The PDK used here is IHP SG13G2 with a modified .lib file: the timing, capacitance and power values were changed, while the .lef, .gds and wire RC files are unchanged. All results below are for the modified .lib, and differ from what the original PDK gives.

===== config.mk =====
export PLATFORM = ihp-sg13g2
export DESIGN_NAME = i2s_tdm_rx_flat
export DESIGN_NICKNAME = d
export VERILOG_FILES = /design/src/rtl/i2s_tdm_rx_if.sv /design/src/rtl/i2s_tdm_rx.sv /design/src/flat_wrapper.sv
export SDC_FILE = /design/constraint.sdc
export NUM_CORES = 1
export LEC_CHECK = 0
export BUFFER_PORTS_ARGS = -buffer_cell sg13g2_buf_2
export CAP_MARGIN = 10
export CORE_MARGIN = 25
export CORE_UTILIZATION = 54
export CTS_CLUSTER_DIAMETER = 100
export CTS_CLUSTER_SIZE = 7
export DETAILED_ROUTE_END_ITERATION = 10
export HOLD_SLACK_MARGIN = 0.03
export LIB_FILES = /design/modified/sg13g2_stdcell_typ_1p20V_25C.lib
export PLACE_DENSITY = 0.78
export SETUP_SLACK_MARGIN = 0.15
export SYNTH_ARGS = -nofsm -noshare
export SYNTH_HDL_FRONTEND = slang
export SYNTH_SLANG_ARGS = --single-unit

===== constraint.sdc =====
create_clock -name i_sck -period 1.7 [get_ports i_sck]
set_input_delay 0.34 -clock i_sck [delete_from_list [all_inputs] [get_ports i_sck]]
set_output_delay 0.34 -clock i_sck [all_outputs]
set_load 0.05 [all_outputs]

===== src/rtl/i2s_tdm_rx_if.sv =====
// Output handshake bundle of the I2S/TDM receiver: sample word, channel tag, valid/ready.
interface i2s_tdm_rx_if #(
  parameter int DATA_WIDTH = 16,
  parameter int CH_W       = 1
);
  logic [DATA_WIDTH-1:0] o_data;
  logic [CH_W-1:0]       o_ch;
  logic                  o_valid;
  logic                  i_ready;

  modport master (output o_data, output o_ch, output o_valid, input i_ready);
  modport slave  (input o_data, input o_ch, input o_valid, output i_ready);
endinterface


===== src/rtl/i2s_tdm_rx.sv =====
// I2S / TDM serial receiver: a word enters the FIFO on the edge sampling its LSB, o_valid follows one cycle later.
// Backpressure: FIFO holds words while i_ready is low; a push into a full FIFO without a pop is dropped and flags o_overflow.
module i2s_tdm_rx #(
  parameter int  DATA_WIDTH = 16,
  parameter int  SLOT_WIDTH = 32,
  parameter int  NUM_CH     = 2,
  parameter int  FIFO_DEPTH = 4,
  localparam int CH_W       = (NUM_CH > 1) ? $clog2(NUM_CH) : 1
) (
  input  logic         i_sck,
  input  logic         i_sys_rst,
  input  logic         i_ws,
  input  logic         i_sd,
  input  logic         i_mode,
  input  logic         i_ovf_clr,
  i2s_tdm_rx_if.master out_if,
  output logic         o_overflow,
  output logic         o_frame_err,
  output logic         o_locked
);

  localparam int AW  = $clog2(FIFO_DEPTH);
  localparam int BCW = $clog2(SLOT_WIDTH + 1);
  localparam logic [BCW-1:0]  LAST_DBIT = BCW'(DATA_WIDTH - 1);
  localparam logic [BCW-1:0]  LAST_SBIT = BCW'(SLOT_WIDTH - 1);
  localparam logic [BCW-1:0]  DW_CNT    = BCW'(DATA_WIDTH);
  localparam logic [CH_W-1:0] LAST_SLOT = CH_W'(NUM_CH - 1);

  typedef enum logic {HUNT, RECV} state_t;

  state_t                state;
  logic                  ws_d;
  logic                  mode_d;
  logic [BCW-1:0]        bit_cnt;
  logic [CH_W-1:0]       slot_cnt;
  logic [DATA_WIDTH-1:0] shreg;

  logic                  ws_rise, ws_fall, mode_chg, in_word, tdm_last, push_vld;
  logic [DATA_WIDTH-1:0] word_nxt;

  assign ws_rise  = ~ws_d & i_ws;
  assign ws_fall  = ws_d & ~i_ws;
  assign mode_chg = i_mode != mode_d;
  assign in_word  = bit_cnt < DW_CNT;
  assign tdm_last = (bit_cnt == LAST_SBIT) && (slot_cnt == LAST_SLOT);
  assign word_nxt = {shreg[DATA_WIDTH-2:0], i_sd};
  // The current bit is folded in before any ws boundary is acted on, so an LSB sampled on a boundary edge still completes its word.
  assign push_vld = (state == RECV) && !mode_chg && (bit_cnt == LAST_DBIT);

  assign o_locked = (state == RECV);

  always_ff @(posedge i_sck or posedge i_sys_rst) begin
    if (i_sys_rst) begin
      state       <= HUNT;
      ws_d        <= 1'b0;
      mode_d      <= 1'b0;
      bit_cnt     <= '0;
      slot_cnt    <= '0;
      shreg       <= '0;
      o_frame_err <= 1'b0;
    end else begin
      ws_d        <= i_ws;
      mode_d      <= i_mode;
      o_frame_err <= 1'b0;
      if (in_word) shreg <= word_nxt;
      if (mode_chg) begin
        state <= HUNT;
      end else begin
        case (state)
          HUNT: begin
            if ((!i_mode && ws_fall) || (i_mode && ws_rise)) begin
              state    <= RECV;
              bit_cnt  <= '0;
              slot_cnt <= '0;
            end
          end
          RECV: begin
            if (!i_mode) begin
              if (ws_rise || ws_fall) begin
                if (bit_cnt < LAST_DBIT) o_frame_err <= 1'b1;
                bit_cnt  <= '0;
                slot_cnt <= CH_W'(i_ws);
              end else if (in_word) begin
                bit_cnt <= bit_cnt + BCW'(1);
              end
            end else begin
              if (ws_rise) begin
                if (!tdm_last) o_frame_err <= 1'b1;
                bit_cnt  <= '0;
                slot_cnt <= '0;
              end else if (tdm_last) begin
                o_frame_err <= 1'b1;
                state       <= HUNT;
              end else if (bit_cnt == LAST_SBIT) begin
                bit_cnt  <= '0;
                slot_cnt <= slot_cnt + CH_W'(1);
              end else begin
                bit_cnt <= bit_cnt + BCW'(1);
              end
            end
          end
          default: state <= HUNT;
        endcase
      end
    end
  end

  // Output FIFO; the extra pointer bit separates full from empty.
  logic [DATA_WIDTH+CH_W-1:0] mem [FIFO_DEPTH];
  logic [AW:0]                wr_ptr, rd_ptr;
  logic                       empty, full, pop, wr_en, drop;

  assign empty = wr_ptr == rd_ptr;
  assign full  = (wr_ptr[AW] != rd_ptr[AW]) && (wr_ptr[AW-1:0] == rd_ptr[AW-1:0]);
  assign pop   = !empty && out_if.i_ready;
  assign wr_en = push_vld && (!full || pop);
  assign drop  = push_vld && full && !pop;

  always_ff @(posedge i_sck) begin
    if (wr_en) mem[wr_ptr[AW-1:0]] <= {slot_cnt, word_nxt};
  end

  always_ff @(posedge i_sck or posedge i_sys_rst) begin
    if (i_sys_rst) begin
      wr_ptr     <= '0;
      rd_ptr     <= '0;
      o_overflow <= 1'b0;
    end else begin
      if (wr_en) wr_ptr <= wr_ptr + (AW+1)'(1);
      if (pop)   rd_ptr <= rd_ptr + (AW+1)'(1);
      if (drop)           o_overflow <= 1'b1;
      else if (i_ovf_clr) o_overflow <= 1'b0;
    end
  end

  assign out_if.o_valid             = !empty;
  assign {out_if.o_ch, out_if.o_data} = empty ? '0 : mem[rd_ptr[AW-1:0]];

endmodule

===== src/flat_wrapper.sv =====
// flat-port wrapper written by rule: the top's interface ports become plain ports
module i2s_tdm_rx_flat 
#(
  parameter int  DATA_WIDTH = 16,
  parameter int  SLOT_WIDTH = 32,
  parameter int  NUM_CH     = 2,
  parameter int  FIFO_DEPTH = 4,
  localparam int CH_W       = (NUM_CH > 1) ? $clog2(NUM_CH) : 1
)
  (i_sck, i_sys_rst, i_ws, i_sd, i_mode, i_ovf_clr, o_overflow, o_frame_err, o_locked, out_if_o_data, out_if_o_ch, out_if_o_valid, out_if_i_ready);
  i2s_tdm_rx_if #(.DATA_WIDTH(DATA_WIDTH)) out_if_i ();
  input  logic i_sck;
  input  logic i_sys_rst;
  input  logic i_ws;
  input  logic i_sd;
  input  logic i_mode;
  input  logic i_ovf_clr;
  output logic o_overflow;
  output logic o_frame_err;
  output logic o_locked;
  output wire logic [$bits(out_if_i.o_data)-1:0] out_if_o_data;
  output wire logic [$bits(out_if_i.o_ch)-1:0] out_if_o_ch;
  output wire logic [$bits(out_if_i.o_valid)-1:0] out_if_o_valid;
  input wire logic [$bits(out_if_i.i_ready)-1:0] out_if_i_ready;
  assign out_if_o_data = out_if_i.o_data;
  assign out_if_o_ch = out_if_i.o_ch;
  assign out_if_o_valid = out_if_i.o_valid;
  assign out_if_i.i_ready = out_if_i_ready;
  i2s_tdm_rx #(.DATA_WIDTH(DATA_WIDTH), .SLOT_WIDTH(SLOT_WIDTH), .NUM_CH(NUM_CH), .FIFO_DEPTH(FIFO_DEPTH)) u_core (.i_sck(i_sck), .i_sys_rst(i_sys_rst), .i_ws(i_ws), .i_sd(i_sd), .i_mode(i_mode), .i_ovf_clr(i_ovf_clr), .out_if(out_if_i), .o_overflow(o_overflow), .o_frame_err(o_frame_err), .o_locked(o_locked));
endmodule

===== ihp-sg13g2_excerpts/config.mk =====
# Some lines of ihp-sg13g2/config.mk
# A value set with ?= is a default, which the design's own settings replace.
export DONT_USE_CELLS += \
sg13g2_lgcp_1 \
sg13g2_sighold \
sg13g2_slgcp_1 \
sg13g2_dfrbp_2
export MIN_ROUTING_LAYER    ?= Metal2
export MAX_ROUTING_LAYER    ?= Metal5

===== ihp-sg13g2_excerpts/tech.lef =====
# Some lines of ihp-sg13g2/lef/sg13g2_tech.lef
LAYER Metal2
  TYPE ROUTING ;
  DIRECTION VERTICAL ;
  PITCH 0.48 ;
  WIDTH 0.20 ;
END Metal2
LAYER Metal3
  TYPE ROUTING ;
  DIRECTION HORIZONTAL ;
  PITCH 0.42 ;
  WIDTH 0.20 ;
END Metal3
LAYER Metal4
  TYPE ROUTING ;
  DIRECTION VERTICAL ;
  PITCH 0.48 ;
  WIDTH 0.20 ;
END Metal4
LAYER Metal5
  TYPE ROUTING ;
  DIRECTION HORIZONTAL ;
  PITCH 0.42 ;
  WIDTH 0.20 ;
END Metal5
# Some lines of ihp-sg13g2/lef/sg13g2_stdcell.lef
SITE CoreSite
  CLASS CORE ;
  SIZE 0.48 BY 3.78 ;
END CoreSite

===== ihp-sg13g2_excerpts/setRC.tcl =====
# Some lines of ihp-sg13g2/setRC.tcl
# kohm/um and pF/um, for estimates until the routed wires are extracted.
set_layer_rc -layer Metal2 -resistance 2.53519E-03 -capacitance 1.69121E-04
set_layer_rc -layer Metal3 -resistance 1.54329E-03 -capacitance 1.82832E-04
set_layer_rc -layer Metal4 -resistance 6.31424E-04 -capacitance 1.66454E-04
set_layer_rc -layer Metal5 -resistance 6.84051E-04 -capacitance 8.57431E-05
set_wire_rc -signal -resistance 2.07259E-03 -capacitance 1.73072E-04
set_wire_rc -clock -resistance 2.48603E-03 -capacitance 1.44812E-04

===== ihp-sg13g2_excerpts/modified/cells.lib =====
/* modified .lib: these are not the original PDK's values */
/* Excerpt of the modified library that the flow read. It holds, for a selection of cell families,
   the type with the most total area after synthesis of the first run. Some cells of the worst setup
   path after synthesis of the first run are included. Some of that path's arcs have their delay
   table, with only the index points near the path's slews and loads. Of an arc's conditions, only
   those that set its delay on the path are kept. The other tables are samples, cut to their first
   index points. Everything else is left out. */
/* /design/modified/sg13g2_stdcell_typ_1p20V_25C.lib (modified) */
library (sg13g2_stdcell_typ_1p20V_25C) {
  delay_model : table_lookup;
  capacitive_load_unit (1,pf);
  leakage_power_unit : "1pW";
  time_unit : "1ns";
  voltage_unit : "1V";
  input_threshold_pct_fall : 50;
  input_threshold_pct_rise : 50;
  nom_voltage : 1.2;
  output_threshold_pct_fall : 50;
  output_threshold_pct_rise : 50;
  slew_lower_threshold_pct_fall : 20;
  slew_lower_threshold_pct_rise : 20;
  slew_upper_threshold_pct_fall : 80;
  slew_upper_threshold_pct_rise : 80;
  power_lut_template (POWER_7x7ds1) {
    variable_1 : input_transition_time;
    variable_2 : total_output_net_capacitance;
  }
  lu_table_template (TIMING_DELAY_7x7ds1) {
    variable_1 : input_net_transition;
    variable_2 : total_output_net_capacitance;
  }
  power_lut_template (passive_POWER_7x1ds1) {
    variable_1 : input_transition_time;
  }
  cell (sg13g2_a21oi_1) {
    area : 9.072;
    cell_leakage_power : 58.3833;
    pin (Y) {
      direction : "output";
      function : "!((A1*A2)+B1)";
      timing () {
        related_pin : "A1";
        timing_sense : negative_unate;
        timing_type : combinational;
        cell_rise (TIMING_DELAY_7x7ds1) {
          index_1 ("0.0186, 0.0966, 0.174");
          index_2 ("0.001, 0.0234");
          values ( \
            "0.0422192, 0.160833", \
            "0.065383, 0.190046", \
            "0.0780629, 0.214607" \
          );
        }
      }
    }
    pin (A1) {
      direction : "input";
      capacitance : 0.00250155;
      rise_capacitance : 0.00247831;
      fall_capacitance : 0.00252479;
    }
    pin (A2) {
      direction : "input";
      capacitance : 0.00253108;
      rise_capacitance : 0.00256953;
      fall_capacitance : 0.00249262;
    }
    pin (B1) {
      direction : "input";
      capacitance : 0.00238898;
      rise_capacitance : 0.0024475;
      fall_capacitance : 0.00233047;
    }
  }
  cell (sg13g2_and2_1) {
    area : 9.072;
    cell_leakage_power : 97.7031;
    pin (X) {
      direction : "output";
      function : "(A*B)";
      timing () {
        related_pin : "A";
        timing_sense : positive_unate;
        timing_type : combinational;
        cell_rise (TIMING_DELAY_7x7ds1) {
          index_1 ("0.0186, 0.0966");
          index_2 ("0.001, 0.0234");
          values ( \
            "0.0735902, 0.149941", \
            "0.109321, 0.186752" \
          );
        }
      }
    }
    pin (A) {
      direction : "input";
      capacitance : 0.00211032;
      rise_capacitance : 0.00211183;
      fall_capacitance : 0.00210881;
    }
    pin (B) {
      direction : "input";
      capacitance : 0.00210498;
      rise_capacitance : 0.00214928;
      fall_capacitance : 0.00206067;
    }
  }
  cell (sg13g2_buf_8) {
    area : 23.5872;
    cell_leakage_power : 561.079;
    pin (X) {
      direction : "output";
      function : "A";
      timing () {
        related_pin : "A";
        timing_sense : positive_unate;
        timing_type : combinational;
        cell_rise (TIMING_DELAY_7x7ds1) {
          index_1 ("0.0186, 0.0966, 0.174, 0.3294, 0.6408");
          index_2 ("0.001, 0.1872");
          values ( \
            "0.0810121, 0.186631", \
            "0.135834, 0.243158", \
            "0.1715, 0.281671", \
            "0.223074, 0.339716", \
            "0.294182, 0.42468" \
          );
        }
      }
      internal_power () {
        related_pin : "A";
        rise_power (POWER_7x7ds1) {
          index_1 ("0.0186, 0.0966");
          index_2 ("0.001, 0.1872, 0.312");
          values ( \
            "0.0483469, 0.0538762, 0.0541559", \
            "0.0473945, 0.0512206, 0.0525436" \
          );
        }
      }
    }
    pin (A) {
      direction : "input";
      capacitance : 0.00779486;
      rise_capacitance : 0.00792505;
      fall_capacitance : 0.00766468;
    }
  }
  cell (sg13g2_dfrbpq_1) {
    area : 48.9888;
    cell_leakage_power : 433.939;
    pin (Q) {
      direction : "output";
      function : "IQ";
      timing () {
        related_pin : "CLK";
        timing_sense : non_unate;
        timing_type : rising_edge;
        cell_rise (TIMING_DELAY_7x7ds1) {
          index_1 ("0.0186, 0.0966, 0.174");
          index_2 ("0.001, 0.0234");
          values ( \
            "0.129739, 0.183891", \
            "0.160923, 0.215553", \
            "0.182228, 0.236757" \
          );
        }
      }
    }
    pin (CLK) {
      direction : "input";
      capacitance : 0.00213265;
      rise_capacitance : 0.0022864;
      fall_capacitance : 0.00195328;
      internal_power () {
        rise_power (passive_POWER_7x1ds1) {
          index_1 ("0.0186, 0.0966, 0.174");
          values ( \
            "0.0106049, 0.0102341, 0.0102594" \
          );
        }
      }
    }
    pin (D) {
      direction : "input";
      capacitance : 0.00109311;
      rise_capacitance : 0.00108534;
      fall_capacitance : 0.00110088;
    }
    pin (RESET_B) {
      direction : "input";
      capacitance : 0.00391673;
      rise_capacitance : 0.00392437;
      fall_capacitance : 0.00391035;
    }
    ff (IQ,IQN) {
      clear : "RESET_B'";
      clocked_on : "CLK";
      next_state : "D";
    }
  }
  cell (sg13g2_inv_1) {
    area : 5.4432;
    cell_leakage_power : 40.322;
    pin (Y) {
      direction : "output";
      function : "!(A)";
      timing () {
        related_pin : "A";
        timing_sense : negative_unate;
        timing_type : combinational;
        cell_rise (TIMING_DELAY_7x7ds1) {
          index_1 ("0.0186, 0.0966");
          index_2 ("0.001, 0.0234, 0.039");
          values ( \
            "0.027968, 0.11546, 0.174266", \
            "0.0541734, 0.173235, 0.234385" \
          );
        }
      }
    }
    pin (A) {
      direction : "input";
      capacitance : 0.00321154;
      rise_capacitance : 0.0032695;
      fall_capacitance : 0.0031536;
    }
  }
  cell (sg13g2_mux2_1) {
    area : 18.144;
    cell_leakage_power : 179.827;
    pin (X) {
      direction : "output";
      function : "(!S*A0)+(S*A1)";
      timing () {
        related_pin : "S";
        timing_sense : negative_unate;
        timing_type : combinational;
        when : "(A0 * !A1)";
        cell_fall (TIMING_DELAY_7x7ds1) {
          index_1 ("0.0186, 0.0966");
          index_2 ("0.001, 0.0234");
          values ( \
            "0.15524, 0.229246", \
            "0.192631, 0.266557" \
          );
        }
      }
      internal_power () {
        related_pin : "S";
        rise_power (POWER_7x7ds1) {
          index_1 ("0.0186, 0.0966");
          index_2 ("0.001, 0.0234, 0.039");
          values ( \
            "0.0103475, 0.0107814, 0.0108128", \
            "0.0102434, 0.0106553, 0.0107218" \
          );
        }
      }
    }
    pin (A0) {
      direction : "input";
      capacitance : 0.00214102;
      rise_capacitance : 0.00217372;
      fall_capacitance : 0.00210832;
    }
    pin (A1) {
      direction : "input";
      capacitance : 0.00222115;
      rise_capacitance : 0.00225371;
      fall_capacitance : 0.00218859;
    }
    pin (S) {
      direction : "input";
      capacitance : 0.00388874;
      rise_capacitance : 0.00392437;
      fall_capacitance : 0.0038531;
    }
  }
  cell (sg13g2_nand2_1) {
    area : 7.2576;
    cell_leakage_power : 64.9965;
    pin (Y) {
      direction : "output";
      function : "!(A*B)";
    }
    pin (A) {
      direction : "input";
      capacitance : 0.0024819;
      rise_capacitance : 0.00251777;
      fall_capacitance : 0.00244603;
    }
    pin (B) {
      direction : "input";
      capacitance : 0.00256118;
      rise_capacitance : 0.00266259;
      fall_capacitance : 0.00245977;
    }
  }
  cell (sg13g2_nand4_1) {
    area : 10.8864;
    pin (Y) {
      direction : "output";
      function : "!(A*B*C*D)";
      timing () {
        related_pin : "C";
        timing_sense : negative_unate;
        timing_type : combinational;
        cell_fall (TIMING_DELAY_7x7ds1) {
          index_1 ("0.0966, 0.174");
          index_2 ("0.001, 0.0234");
          values ( \
            "0.110082, 0.301457", \
            "0.128901, 0.328829" \
          );
        }
      }
    }
    pin (A) {
      direction : "input";
      capacitance : 0.00246909;
      rise_capacitance : 0.00249612;
      fall_capacitance : 0.00244204;
    }
    pin (B) {
      direction : "input";
      capacitance : 0.00258889;
      rise_capacitance : 0.002672;
      fall_capacitance : 0.00250577;
    }
    pin (C) {
      direction : "input";
      capacitance : 0.002605;
      rise_capacitance : 0.00269904;
      fall_capacitance : 0.00251096;
    }
    pin (D) {
      direction : "input";
      capacitance : 0.00257943;
      rise_capacitance : 0.00268429;
      fall_capacitance : 0.00247458;
    }
  }
  cell (sg13g2_nor4_2) {
    area : 21.7728;
    cell_leakage_power : 115.73;
    pin (Y) {
      direction : "output";
      function : "!(A+B+C+D)";
      timing () {
        related_pin : "D";
        timing_sense : negative_unate;
        timing_type : combinational;
        cell_rise (TIMING_DELAY_7x7ds1) {
          index_1 ("0.0186, 0.0966, 0.174");
          index_2 ("0.001, 0.0468");
          values ( \
            "0.0660019, 0.360309", \
            "0.0917294, 0.387463", \
            "0.110675, 0.416406" \
          );
        }
      }
    }
    pin (A) {
      direction : "input";
      capacitance : 0.00633477;
      rise_capacitance : 0.00626159;
      fall_capacitance : 0.00640794;
    }
    pin (B) {
      direction : "input";
      capacitance : 0.00628888;
      rise_capacitance : 0.00626979;
      fall_capacitance : 0.00630795;
    }
    pin (C) {
      direction : "input";
      capacitance : 0.00623927;
      rise_capacitance : 0.00627017;
      fall_capacitance : 0.00620837;
    }
    pin (D) {
      direction : "input";
      capacitance : 0.00608737;
      rise_capacitance : 0.00629055;
      fall_capacitance : 0.00588419;
    }
  }
  cell (sg13g2_o21ai_1) {
    area : 9.072;
    cell_leakage_power : 68.3856;
    pin (Y) {
      direction : "output";
      function : "!((A1+A2)*B1)";
      timing () {
        related_pin : "A1";
        timing_sense : negative_unate;
        timing_type : combinational;
        cell_rise (TIMING_DELAY_7x7ds1) {
          index_1 ("0.0186, 0.0966");
          index_2 ("0.001, 0.0234, 0.039");
          values ( \
            "0.0588205, 0.196792, 0.291266", \
            "0.0839065, 0.225308, 0.320031" \
          );
        }
      }
    }
    pin (A1) {
      direction : "input";
      capacitance : 0.00256238;
      rise_capacitance : 0.00263278;
      fall_capacitance : 0.00249198;
    }
    pin (A2) {
      direction : "input";
      capacitance : 0.00253886;
      rise_capacitance : 0.00268093;
      fall_capacitance : 0.00239678;
    }
    pin (B1) {
      direction : "input";
      capacitance : 0.00243932;
      rise_capacitance : 0.00250771;
      fall_capacitance : 0.00237093;
    }
  }
  cell (sg13g2_or3_1) {
    area : 12.7008;
    cell_leakage_power : 69.4961;
    pin (X) {
      direction : "output";
      function : "(A+B+C)";
      timing () {
        related_pin : "A";
        timing_sense : positive_unate;
        timing_type : combinational;
        cell_rise (TIMING_DELAY_7x7ds1) {
          index_1 ("0.0186, 0.0966");
          index_2 ("0.001, 0.0234, 0.039");
          values ( \
            "0.0535818, 0.109724, 0.146003", \
            "0.0875169, 0.143986, 0.180232" \
          );
        }
      }
    }
    pin (A) {
      direction : "input";
      capacitance : 0.00199756;
      rise_capacitance : 0.0020057;
      fall_capacitance : 0.00198942;
    }
    pin (B) {
      direction : "input";
      capacitance : 0.00194628;
      rise_capacitance : 0.00197457;
      fall_capacitance : 0.00191798;
    }
    pin (C) {
      direction : "input";
      capacitance : 0.00185037;
      rise_capacitance : 0.00192453;
      fall_capacitance : 0.00177622;
    }
  }
  cell (sg13g2_tiehi) {
    area : 7.2576;
    cell_leakage_power : 45.2916;
    pin (L_HI) {
      direction : "output";
      function : "1";
    }
  }
  cell (sg13g2_xnor2_1) {
    area : 14.5152;
    cell_leakage_power : 116.86;
    pin (Y) {
      direction : "output";
      function : "!(A^B)";
      timing () {
        related_pin : "A";
        timing_sense : positive_unate;
        timing_type : combinational;
        when : "B";
        cell_rise (TIMING_DELAY_7x7ds1) {
          index_1 ("0.0186, 0.0966");
          index_2 ("0.001, 0.0234");
          values ( \
            "0.102095, 0.197264", \
            "0.145474, 0.242022" \
          );
        }
      }
    }
    pin (A) {
      direction : "input";
      capacitance : 0.00460987;
      rise_capacitance : 0.00463708;
      fall_capacitance : 0.00458265;
    }
    pin (B) {
      direction : "input";
      capacitance : 0.00417241;
      rise_capacitance : 0.00418988;
      fall_capacitance : 0.00415495;
    }
  }
}

Results with the modified .lib:
# Yosys cells after proc, flatten, opt, wreduce, memory -nomap -nowiden
# Memory sizes are Yosys's and may differ from the RTL's.
# Index checks and enable logic that the tools add are counted.
word_totals:
  register_bits: 33
  ramBits: 68
  inputBits: 7
  elab_cells: 88
  n_memories: 1
memory_table:
  columns: ["name", "depth", "width", "rd", "rd_ports_with_merged_regs", "write_ports", "line_no", "rtl"]
  rows:
  - ["u_core.mem", 4, 17, 1, 0, 1, "i2s_tdm_rx.sv:109", "logic [DATA_WIDTH+CH_W-1:0] mem [FIFO_DEPTH];"]
classes:
  add_sub_neg: 4
  order_cmp: 2
  n_eq_ne: 11
  n_mux: 33
  bitwise: 6
  reduce_logical: 21
ops:
  columns: ["operator", "count"]
  rows:
  - ["6-bit 2-to-1 mux", 7]
  - ["1-bit 2-to-1 mux", 22]
  - ["17-bit 2-to-1 mux", 1]
  - ["4-bit != test, second input constant", 3]
  - ["6-bit case mux with 2 select lines", 1]
  - ["1-bit logical AND", 10]
  - ["3-bit by 1-bit adder with 3-bit output, second input constant", 2]
  - ["6-bit by 1-bit adder with 6-bit output, second input constant", 1]
  - ["6-bit by 4-bit == test with 1-bit output, second input constant", 1]
  - ["6-bit by 5-bit == test with 1-bit output, second input constant", 1]
  - ["6-bit by 4-bit less-than comparator with 1-bit output, second input constant", 1]
  - ["6-bit by 5-bit less-than comparator with 1-bit output, second input constant", 1]
  - ["1-bit zero test", 5]
  - ["5-bit AND reduction", 1]
  - ["1-bit inverter", 4]
  - ["1-bit case mux with 2 select lines", 2]
  - ["4-bit AND reduction", 1]
  - ["3-bit == test", 1]
  - ["1-bit logical OR", 3]
  - ["3-bit != test, second input constant", 1]
  - ["1-bit bitwise AND", 2]
  - ["2-bit == test", 1]
  - ["1-bit != test", 2]
  - ["2-bit by 1-bit != test with 1-bit output, second input constant", 1]
  - ["2 further kinds", 2]

# Depth between registers and ports, before layout
# Gate-level depths: netlist of the first run.
depth:
  depth_word: 7
  depth_mapped: 9
  depth_no_buf: 5

# Worst setup path before layout of the first run
# No wires, ideal clock.
synth_path:
  path_type: "input-to-reg"
  from: "input i_mode"
  to: "memory u_core.mem[0][16] (netlist name)"
  setup_time_ns: 0.102
  t_arrival_ns: 1.591
  t_required_ns: 1.598
  slack_ns: 0.006
  cell_stages: 7
  path_buffers: 3
  cell_sequence: "buf_8 > xnor2_1 > nand4_1 > buf_4 > nor4_2 > buf_8 > mux2_1"
synth_via:
  elab_chain_cells: 7
synth_lines:
  columns: ["element", "line_no", "rtl"]
  rows:
  - ["from (decl)", "flat_wrapper.sv:16", "input logic i_mode;"]
  - ["1-bit != test", "i2s_tdm_rx.sv:43", "assign mode_chg = i_mode != mode_d;"]
  - ["1-bit zero test", "i2s_tdm_rx.sv:48", "assign push_vld = (state == RECV) && !mode_chg && (bit_cnt == LAST_DBIT);"]
  - ["1-bit logical AND (2 in a row)", "i2s_tdm_rx.sv:48", null]
  - ["1-bit logical AND", "i2s_tdm_rx.sv:116", "assign wr_en = push_vld && (!full || pop);"]
  - ["1-bit 2-to-1 mux", "i2s_tdm_rx.sv:120", "if (wr_en) mem[wr_ptr[AW-1:0]] <= {slot_cnt, word_nxt};"]
  - ["1-bit 2-to-1 mux (not written as such)", "i2s_tdm_rx.sv:120", null]
  - ["to (decl)", "i2s_tdm_rx.sv:109", null]
# Every way passes these cells.

# Worst setup path in the final report of the first run
layout_path:
  from: "register u_core.rd_ptr[1]"
  to: "output out_if_o_data[6]"
layout_via:
  elab_chain_cells: 2
  word_cells_on_any_way: 3
layout_lines:
  columns: ["element", "line_no", "rtl"]
  rows:
  - ["from (decl)", "i2s_tdm_rx.sv:110", "logic [AW:0] wr_ptr, rd_ptr;"]
  - ["from (signal assigned)", "i2s_tdm_rx.sv:130", "if (pop) rd_ptr <= rd_ptr + (AW+1)'(1);"]
  - ["memory read 4 x 17 bit or 3-bit == test (tied branches)", null, null]
  - ["17-bit 2-to-1 mux *", "i2s_tdm_rx.sv:137", "assign {out_if.o_ch, out_if.o_data} = empty ? '0 : mem[rd_ptr[AW-1:0]];"]
  - ["to (decl)", "flat_wrapper.sv:21", "output wire logic [$bits(out_if_i.o_data)-1:0] out_if_o_data;"]
# Mark *: on every way between the ends. The rest lies on a longest branch, timed or not.

# Use of the excerpt's cells after synthesis of the first run
synth_cells_by_type:
  columns: ["cell_type", "count", "area_um2"]
  rows:
  - ["dfrbpq_1", 101, 4947.9]
  - ["mux2_1", 84, 1524.1]
  - ["buf_8", 8, 188.7]
  - ["and2_1", 20, 181.4]
  - ["xnor2_1", 6, 87.1]
  - ["o21ai_1", 9, 81.6]
  - ["nand2_1", 10, 72.6]
  - ["nor4_2", 3, 65.3]
  - ["a21oi_1", 6, 54.4]
  - ["nand4_1", 5, 54.4]
  - ["inv_1", 7, 38.1]
  - ["or3_1", 1, 12.7]
  - ["tiehi", 1, 7.3]
  - ["types not in the excerpt (17)", 77, 1248.2]
  - ["all cells", 338, 8563.9]

# Cell delays on the worst setup path before layout of the first run
# No wires, ideal clock.
synth_launch:
  path_type: "input-to-reg"
  port_arrival_ns: 0.3400
synth_arcs:
  columns: ["cell_type", "arc", "edges", "input_transition_ns", "fanout", "load_pF", "cell_delay_ns"]
  rows:
  - ["buf_8", "A to X", "rise to rise", 0.0000, 10, 0.0300, 0.0844]
  - ["xnor2_1", "A to Y", "rise to rise", 0.0400, 2, 0.0054, 0.1326]
  - ["nand4_1", "C to Y", "rise to fall", 0.1102, 1, 0.0032, 0.1326]
  - ["buf_4", "A to X", "fall to fall", 0.1108, 4, 0.0173, 0.1680]
  - ["nor4_2", "D to Y", "fall to rise", 0.0455, 8, 0.0354, 0.2963]
  - ["buf_8", "A to X", "rise to rise", 0.3739, 10, 0.0392, 0.2576]
  - ["mux2_1", "S to X", "rise to fall", 0.0693, 1, 0.0011, 0.1799]
synth_path_end:
  t_arrival_ns: 1.5913
  t_required_ns: 1.5978
  slack_ns: 0.0064

Results with the modified .lib:
==> results of run 1 <==
worst min path at each step:
stage                           from                end  slack (ps)  cells past startpoint
CTS                        i_ovf_clr  u_core.o_overflow          60                      3
detailed placement  u_core.wr_ptr[2]   u_core.wr_ptr[2]         270                      1
global route               i_ovf_clr  u_core.o_overflow          60                      3
finish                     i_ovf_clr  u_core.o_overflow         110                      3
global placement    u_core.wr_ptr[2]   u_core.wr_ptr[2]         260                      1
floorplan           u_core.wr_ptr[2]   u_core.wr_ptr[2]         250                      1
logic make-up (layout without fill, tap and decap cells):
family | count (synthesis) | in the layout | share of synthesized area
compound gates | 23 | 23 | 0.0280
xor+xnor | 10 | 10 | 0.0169
buf+inv | 31 | 127 | 0.0434
flops | 101 | 101 | 0.578
mux | 101 | 101 | 0.254
other cells | 1 | 68 | 0.000847
simple gates | 71 | 71 | 0.0794
final cells by class:
class / instances / area, sq um / area share
clock buffers: 28 / 492 / 0.0466
inverters: 7 / 38.1 / 0.00361
multi-input cells: 205 / 3250 / 0.308
flip-flops and latches: 101 / 4960 / 0.470
tie cells: 68 / 494 / 0.0468
repair buffers: 92 / 1320 / 0.125
what timing repair did:
item / 4_1_cts / 5_1_grt
endpoints found under the hold margin: 1 / 0
setup buffers: 19 / 9
setup endpoints to repair: 45 / 87
gates cloned: 0 / 0
pin swaps: 10 / 6
resized for setup: 56 / 18
hold buffers: 1 / 0
synthesized netlist by cell type, types with 3 or more instances:
library cell	instances	area [sq um]
sg13g2_nand4_1	5	54.4
sg13g2_dfrbpq_1	101	4950
sg13g2_mux4_1	17	648
sg13g2_a21o_1	3	38.1
sg13g2_a21oi_1	6	54.4
sg13g2_a221oi_1	3	43.5
sg13g2_nand3_1	7	63.5
sg13g2_inv_1	7	38.1
sg13g2_nor4_2	3	65.3
sg13g2_mux2_1	84	1520
sg13g2_nor2_1	8	58.1
sg13g2_nor2b_1	5	45.4
sg13g2_xor2_1	4	58.1
sg13g2_o21ai_1	9	81.6
sg13g2_and2_1	20	181
sg13g2_xnor2_1	6	87.1
sg13g2_buf_1	12	87.1
sg13g2_nand2b_1	4	36.3
sg13g2_buf_8	8	189
sg13g2_nand2_1	10	72.6
sg13g2_buf_4	4	58.1
critical path, delay by kind of cell, from the launching register on:
kind | cells | cell delay, ps
XOR/XNOR | 1 | 210
flip-flops | 1 | 180
AND/OR/NAND/NOR | 3 | 260
buffers and inverters | 3 | 430
power by group through the flow:
stage	Combinational, mW	Clock, mW	Sequential (mW)
6_report	1.18	1.62	3.19
5_1_grt	1.23	1.74	3.20
4_1_cts	1.08	1.64	3.19
3_5_place_dp	0.912	0	3.24
3_3_place_gp	0.903	0	3.24
2_1_floorplan	0.788	0	3.21
flip-flops by register name, summed over array words and instances, names as in the netlist:
signal / flops
u_core.mem: 68
u_core.shreg: 15
u_core.bit_cnt: 6
u_core.rd_ptr: 3
u_core.wr_ptr: 3
u_core.mode_d: 1
u_core.o_frame_err: 1
u_core.o_locked: 1
u_core.o_overflow: 1
u_core.slot_cnt: 1
u_core.ws_d: 1
routing by layer:
layer | track usage | vias up
Metal1 | - | 1562
Metal2 | 0.157 | 1363
Metal3 | 0.0984 | 50
Metal4 | 0 | 0
Metal5 | 0 | -
==> results.cfg, run 1 <==
[outcome]
outcome = finished with violations
violations = fanout limit, setup timing

[sta]
setup_repair_after_global_routing_missed_its_margin = yes
fin_setup_tns_ps = -3340
drv_fanout = 1
final.hold.worst_slack_ps = 110
setup_ws_ps = -209
period_needed_ps = 1910
finalClockSkew_ps = 5.42
final_setup_vio_count = 18
finalHoldViolations = 0
maxSlewViolCount = 0
min_period_over_period = 1.12
tightest_slew_ps = 365
fmax_mhz = 524
slew_headroom = 0.855

[worst_setup_path]
ff2ff_setup_slack_ps = 90
worst_path_max_delay_cell = sg13g2_xor2_1
cp_cell_sequence = xor2_1, nor2_1, nand2_2, buf_8, buf_8, and2_1, buf_8
cp_max_fo = 8
cp_data_arrival_time_ps = 1570
regToRegStartpoint = u_core.rd_ptr[1]
worst_r2r_path_depth = 9
critical_path_required_ps = 1360
cp_common_cell = sg13g2_buf_8
cpPeakStageDelay_ps = 210
worstReg2RegEnd = u_core.mem[3][2]
path_class = register to output port
endpoint = out_if_o_data[6]
worstSetupEndpointType = output port
critPathLaunchType = register
worstSetupStartpoint = u_core.rd_ptr[1]

[route]
wl_metal3_um = 6050
initialDrtViolationCount = 163
wirelength_um = 14000
maxUsedRoutingLayer = Metal4
drc = 0
vias = 2975
routed-wl-metal4_um = 248
drt-vias-per-instance = 5.94
route.detailed.wl_per_inst_um = 27.9
drt_pre_antenna_iters = 4
route.layer.metal2.wl_um = 7670
antenna_left = 0

[floorplan]
fp.dieArea_sq_um = 31000
die_wd_um = 176
die_height_um = 176
initial_core_util = 0.565
std_cell_rows = 32
core_sq_um = 15200
num_tap_cells = 0
io-pin-count = 28

[layout]
final_net_count = 499
drive_gt1_frac = 0.204
most_frequent_cells_in_the_layout = sg13g2_dfrbpq_1 (93), sg13g2_mux2_1 (84), sg13g2_tiehi (68), sg13g2_buf_8 (48), sg13g2_buf_1 (36)
fin_util = 0.697
fillerInstances = 613
finish.instance_area_sq_um = 10600
layout-area-overhead-vs-synth_pct = 23.3
antennaDiodeCount = 0
instances_no_fill = 501
final_common_cell = sg13g2_dfrbpq_1

[pwr]
leakage_nw = 295
total_power_mw = 5.98
power.switching_fraction = 0.151
vdd.ir_drop.worst_mv = 6.35
netSwitchingPower_mw = 0.902
p_per_area_nw_per_um2 = 567
p_int_mw = 5.08
clock_power_share = 0.270
sequential_group_share_of_total_power = 0.533
power_share_of_the_combinational_group = 0.196

[placed_design]
post-place-cells = 444
post_dp_cell_area_sq_um = 9350
routability_driven_placement_congestion_ratio = 0.491
hpwl_um = 9690
place.port_buffers = 27
dpl_worst_slack_ps = -62.9

[clock_tree]
clk_pin_slew_ps = 50
cts_made_buffers = 17
clock_tree_from_tritoncts = built
cts_max_path_buffers = 2
cts_root_buf = sg13g2_buf_4
cts_htree_levels = 4
insertion_delay_ps = 500
cts_sink_cnt = 101

[global_route]
grt.total_usage = 0.0624
grt_antenna_before_repair = 0
globalRoute.totalOverflow = 0
grt_max_degree = 17
grt_pass1_vias = 3181
global_route_wire_length_before_repair_um = 21900

[synthesis]
yosys.cell_types.count = 30
synth.yosys.seq_area_share = 0.578
post_synth.cell_area_avg_sq_um = 25.3
yosys_register_bits = 101
synth_flop_cell = sg13g2_dfrbpq_1
ys_warn_count = 1
post_synth_instance_area_sq_um = 8560
post_synth_inst_count = 338

[job]
max_cap_violations = 0

[worst_hold_path]
hold_path.class = primary input to register
Note: power is estimated with default switching activity, not from simulation.
==> run 2, diff against run 1 <==
--- a/config.mk
+++ b/config.mk
@@ -8,13 +8,13 @@
 export BUFFER_PORTS_ARGS = -buffer_cell sg13g2_buf_2
 export CAP_MARGIN = 10
 export CORE_MARGIN = 25
-export CORE_UTILIZATION = 54
+export CORE_UTILIZATION = 64
 export CTS_CLUSTER_DIAMETER = 100
 export CTS_CLUSTER_SIZE = 7
 export DETAILED_ROUTE_END_ITERATION = 10
 export HOLD_SLACK_MARGIN = 0.03
 export LIB_FILES = /design/modified/sg13g2_stdcell_typ_1p20V_25C.lib
-export PLACE_DENSITY = 0.78
+export PLACE_DENSITY = 0.87
 export SETUP_SLACK_MARGIN = 0.15
 export SYNTH_ARGS = -nofsm -noshare
 export SYNTH_HDL_FRONTEND = slang
==> constraint.sdc (replaced) <==
create_clock -name i_sck -period 2.2 [get_ports i_sck]
set_input_delay 0.44 -clock i_sck [delete_from_list [all_inputs] [get_ports i_sck]]
set_output_delay 0.44 -clock i_sck [all_outputs]
set_load 0.05 [all_outputs]
Results with the modified .lib:
==> results.cfg, run 2 (same netlist as run 1, synthesis figures left out) <==
[route]
route.detailed.wl_per_inst_um = 28.4
wirelength_um = 13500
drt_pre_antenna_iters = 4
initialDrtViolationCount = 111
antenna_left = 0
vias = 2893
drc = 0
drt-vias-per-instance = 6.09

[worst_hold_path]
min-delay-start = i_mode
hold_path_end = u_core.mode_d
cell_count_of_the_worst_hold_path = 1
hold_path.class = primary input to register

[worst_setup_path]
critical_path_required_ps = 1760
cp_max_fo = 8
critPathLaunchType = register
ff2ff_setup_slack_ps = 200
worst_path_dominant_cell_family = simple AND/OR/NAND/NOR gates
worst_r2r_path_depth = 8
cp_common_cell = sg13g2_buf_8
cp_cell_sequence = xor2_1, nor2_1, nand2_2, buf_8, and2_2, buf_8
regToRegStartpoint = u_core.rd_ptr[1]
worst_path_max_delay_cell = sg13g2_buf_8
path_class = register to output port
cpPeakStageDelay_ps = 200
worstReg2RegEnd = u_core.mem[3][5]
worstSetupEndpointType = output port
critical_path_buf_inv_count = 2
cp_data_arrival_time_ps = 1600

[layout]
fin_util = 0.770
largest_register_ff_count = 68
final_common_cell = sg13g2_dfrbpq_1
most_frequent_cells_in_the_layout = sg13g2_dfrbpq_1 (97), sg13g2_mux2_1 (84), sg13g2_tiehi (68), sg13g2_buf_8 (34), sg13g2_buf_2 (28)
antennaDiodeCount = 0
fillerInstances = 448
final_net_count = 473
finish.instance_area_sq_um = 10100
instances_no_fill = 475
layout-area-overhead-vs-synth_pct = 17.5
drive_gt1_frac = 0.168

[floorplan]
die_height_um = 166
num_tap_cells = 0
initial_core_util = 0.656
std_cell_rows = 30
fp.dieArea_sq_um = 27400
die_wd_um = 166
io-pin-count = 28
core_sq_um = 13100

[global_route]
globalRoute.totalOverflow = 0
global_route_wire_length_before_repair_um = 21000
grt_pass1_vias = 3082
grt_antenna_before_repair = 0
grt_max_degree = 17
grt.total_usage = 0.0655

[pwr]
p_per_area_nw_per_um2 = 451
vdd.ir_drop.worst_mv = 6.01
leakage_nw = 213

[sta]
tightest_slew_ps = 388
fmax_mhz = 489
setup_repair_after_global_routing_missed_its_margin = yes
drv_fanout = 1
period_needed_ps = 2040
finalClockSkew_ps = 4.64
min_period_over_period = 0.929
final_setup_vio_count = 0
maxSlewViolCount = 0
slew_headroom = 0.845
finalHoldViolations = 0
fin_setup_tns_ps = 0

[placed_design]
place.port_buffers = 27
post-place-cells = 433
routability_driven_placement_congestion_ratio = 0.485
hpwl_um = 9400
post_dp_cell_area_sq_um = 9170

[clock_tree]
clock_tree_from_tritoncts = built
hold_buffers = 0
cts_made_buffers = 17
cts_sink_cnt = 101
insertion_delay_ps = 500
cts_htree_levels = 4
cts_max_path_buffers = 2
clk_pin_slew_ps = 60
cts_root_buf = sg13g2_buf_4

[job]
max_cap_violations = 0

[outcome]
outcome = finished with violations
violations = fanout limit
[run 2: cell types whose count changed in the layout (fill, tap and decap cells not counted), sizes merged]
cell	change
buf	-25
dlygate4sd3	-1
[run 2: metal layers]
layer	routed length [um]	global-route usage	up-vias
Metal5	0	0	-
Metal4	197	0	0
Metal3	5660	0.101	40
Metal2	7630	0.169	1346
Metal1	-	-	1507
[run 2: power by group]
group	switching, mW	internal (mW)
Sequential	0.0487	2.42
Clock	0.401	0.854
Combinational	0.250	0.558
[run 2: cell type report]
type                       instances  area (sq um)  share of cell area
clock buffer                      28           492              0.0489
inverter                           7          38.1             0.00379
multi-input combinational        205          3250               0.323
sequential                       101          4960               0.492
tie                               68           494              0.0490
timing repair buffer              66           840              0.0835
[run 2: how the worst max path moves through the flow]
stage	from	end	slack [ps]	depth (start not counted)
after CTS	u_core.wr_ptr[0]	out_if_o_data[1]	130	6
final	u_core.rd_ptr[1]	out_if_o_ch	160	6
after global routing	u_core.rd_ptr[1]	out_if_o_ch	30	6
after detailed placement	i_mode	u_core.mem[2][16]	190	7
after floorplan	i_mode	u_core.mem[0][16]	410	7
after global placement	i_mode	u_core.mem[3][2]	220	7
[run 2: what timing repair did]
item	CTS	global route
pin swaps	2	6
setup buffers	5	9
resized for setup	24	29
setup endpoints to repair	18	18
[run 2: metrics by stage]
step                total power [mW]  hold WS, ps  setup slack, ps
floorplan                       3.08          246              406
global placement                3.16          258              217
detailed placement              3.17          239              187
CTS                             4.47         53.4              128
global route                    4.65         33.6             30.8
finish                          4.54         73.7              156
==> run 3, diff against run 2 <==
--- a/config.mk
+++ b/config.mk
@@ -8,13 +8,13 @@
 export BUFFER_PORTS_ARGS = -buffer_cell sg13g2_buf_2
 export CAP_MARGIN = 10
 export CORE_MARGIN = 25
-export CORE_UTILIZATION = 64
+export CORE_UTILIZATION = 50
 export CTS_CLUSTER_DIAMETER = 100
 export CTS_CLUSTER_SIZE = 7
 export DETAILED_ROUTE_END_ITERATION = 10
 export HOLD_SLACK_MARGIN = 0.03
 export LIB_FILES = /design/modified/sg13g2_stdcell_typ_1p20V_25C.lib
-export PLACE_DENSITY = 0.87
+export PLACE_DENSITY = 0.7
 export SETUP_SLACK_MARGIN = 0.15
 export SYNTH_ARGS = -nofsm -noshare
 export SYNTH_HDL_FRONTEND = slang
Results with the modified .lib:
==> results.cfg, run 3 (same netlist as run 1, synthesis figures left out) <==
[route]
wirelength_um = 12600
route.detailed.wl_per_inst_um = 26.9
vias = 2767
drc = 0
drt_pre_antenna_iters = 4
drt-vias-per-instance = 5.89
antenna_left = 0
initialDrtViolationCount = 193

[layout]
most_frequent_cells_in_the_layout = sg13g2_dfrbpq_1 (97), sg13g2_mux2_1 (84), sg13g2_tiehi (68), sg13g2_buf_8 (40), sg13g2_buf_2 (27)
largest_register_ff_count = 68
final_net_count = 468
final_common_cell = sg13g2_dfrbpq_1
drive_gt1_frac = 0.170
fin_util = 0.604
antennaDiodeCount = 0
layout-area-overhead-vs-synth_pct = 17.9

[floorplan]
core_sq_um = 16700
initial_core_util = 0.512
io-pin-count = 28
num_tap_cells = 0
fp.dieArea_sq_um = 32700
std_cell_rows = 34
die_wd_um = 181
die_height_um = 181

[worst_hold_path]
hold_path.class = primary input to register
min-delay-start = i_mode

[sta]
min_period_over_period = 0.883
final_setup_vio_count = 0
fin_setup_tns_ps = 0
setup_repair_after_global_routing_missed_its_margin = yes
fmax_mhz = 515
finalClockSkew_ps = 5.20
tightest_slew_ps = 431
finalHoldViolations = 0
drv_fanout = 1
maxSlewViolCount = 0
slew_headroom = 0.828
period_needed_ps = 1940
setup_ws_ps = 257

[pwr]
p_per_area_nw_per_um2 = 443
power_share_of_the_combinational_group = 0.171
power.switching_fraction = 0.146
vdd.ir_drop.worst_mv = 10.6
p_int_mw = 3.82
leakage_nw = 379
sequential_group_share_of_total_power = 0.550
netSwitchingPower_mw = 0.654
total_power_mw = 4.47
clock_power_share = 0.278

[clock_tree]
insertion_delay_ps = 490
cts_sink_cnt = 101
cts_made_buffers = 17
cts_max_path_buffers = 2
clk_pin_slew_ps = 60
cts_root_buf = sg13g2_buf_4
clock_tree_from_tritoncts = built
cts_htree_levels = 4

[worst_setup_path]
worstSetupStartpoint = u_core.rd_ptr[1]
critical_path_required_ps = 1760
critPathLaunchType = register
regToRegStartpoint = u_core.bit_cnt[0]
worstSetupEndpointType = output port
path_class = register to output port
cp_data_arrival_time_ps = 1500
cp_max_fo = 7

[global_route]
global_route_wire_length_before_repair_um = 20600
grt_pass1_vias = 3088
grt_max_degree = 17
grt.total_usage = 0.0542
grt_antenna_before_repair = 0
globalRoute.totalOverflow = 0

[outcome]
violations = fanout limit
outcome = finished with violations

[placed_design]
hpwl_um = 9380
place.port_buffers = 27
routability_driven_placement_congestion_ratio = 0.496
dpl_worst_slack_ps = 164

[job]
max_cap_violations = 0
## run 3: cell types whose count changed in the layout (fill, tap and decap cells not counted)
cell / previous run / this run
sg13g2_buf_8: 34 / 40
sg13g2_and2_1: 17 / 18
sg13g2_buf_1: 26 / 20
sg13g2_and2_2: 3 / 2
sg13g2_buf_4: 6 / 2
sg13g2_buf_2: 28 / 27
## run 3: per-stage QoR
stage / instance area (sq um) / hold slack, ps / std cells
floorplan: 9050 / 246 / 405
global placement: 9260 / 258 / 435
detailed placement: 9260 / 250 / 435
CTS: 9820 / 62.2 / 467
global route: 10100 / 38.0 / 470
finish: 10100 / 81.6 / 470
## run 3: layer usage
| metal | vias to the layer above | global-route usage | routed length (um) |
|---|---|---|---|
| Metal2 | 1247 | 0.131 | 6580 |
| Metal5 | - | 0 | 0 |
| Metal4 | 0 | 0 | 118 |
| Metal1 | 1499 | - | - |
| Metal3 | 21 | 0.0902 | 5930 |
## run 3: area by class of cell
type	count	area, sq um
sequential	101	4960
fill	816	6620
multi-input combinational	205	3240
tie	68	494
clock buffer	28	492
inverter	7	38.1
timing repair buffer	61	871
## run 3: worst max-delay path: stages, from the launching register on
cell and delay [ps]:
sg13g2_dfrbpq_2 170, sg13g2_xor2_1 170, sg13g2_nor2_1 100, sg13g2_nand2_2 150, sg13g2_buf_8 190, sg13g2_and2_1 100, sg13g2_buf_8 140
## run 3: final timing paths
path | end | slack (ps) | cells past startpoint
worst min-delay path | u_core.mode_d | 80 | 1
max in group asynchronous | u_core.shreg[5] | 1250 | 4
worst min register to register | u_core.o_overflow | 270 | 2
min in group asynchronous | u_core.o_frame_err | 360 | 2
worst max register to register | u_core.mem[0][3] | 430 | 5
worst max-delay path | out_if_o_data[9] | 260 | 6
## run 3: what timing repair did
| item | 4_1_cts | 5_1_grt |
|---|---|---|
| setup endpoints to repair | 18 | 18 |
| setup buffers | 4 | 3 |
| gates resized for setup | 12 | 37 |
| hold buffers | 0 | 0 |
| pin swaps | 1 | 3 |
## run 3: power groups by stage
stage          Sequential, mW  Combinational (mW)  Clock (mW)
2_1_floorplan            2.48               0.606           0
3_5_place_dp             2.50               0.715           0
3_3_place_gp             2.50               0.709           0
4_1_cts                  2.46               0.742        1.26
5_1_grt                  2.46               0.808        1.34
6_report                 2.46               0.767        1.25
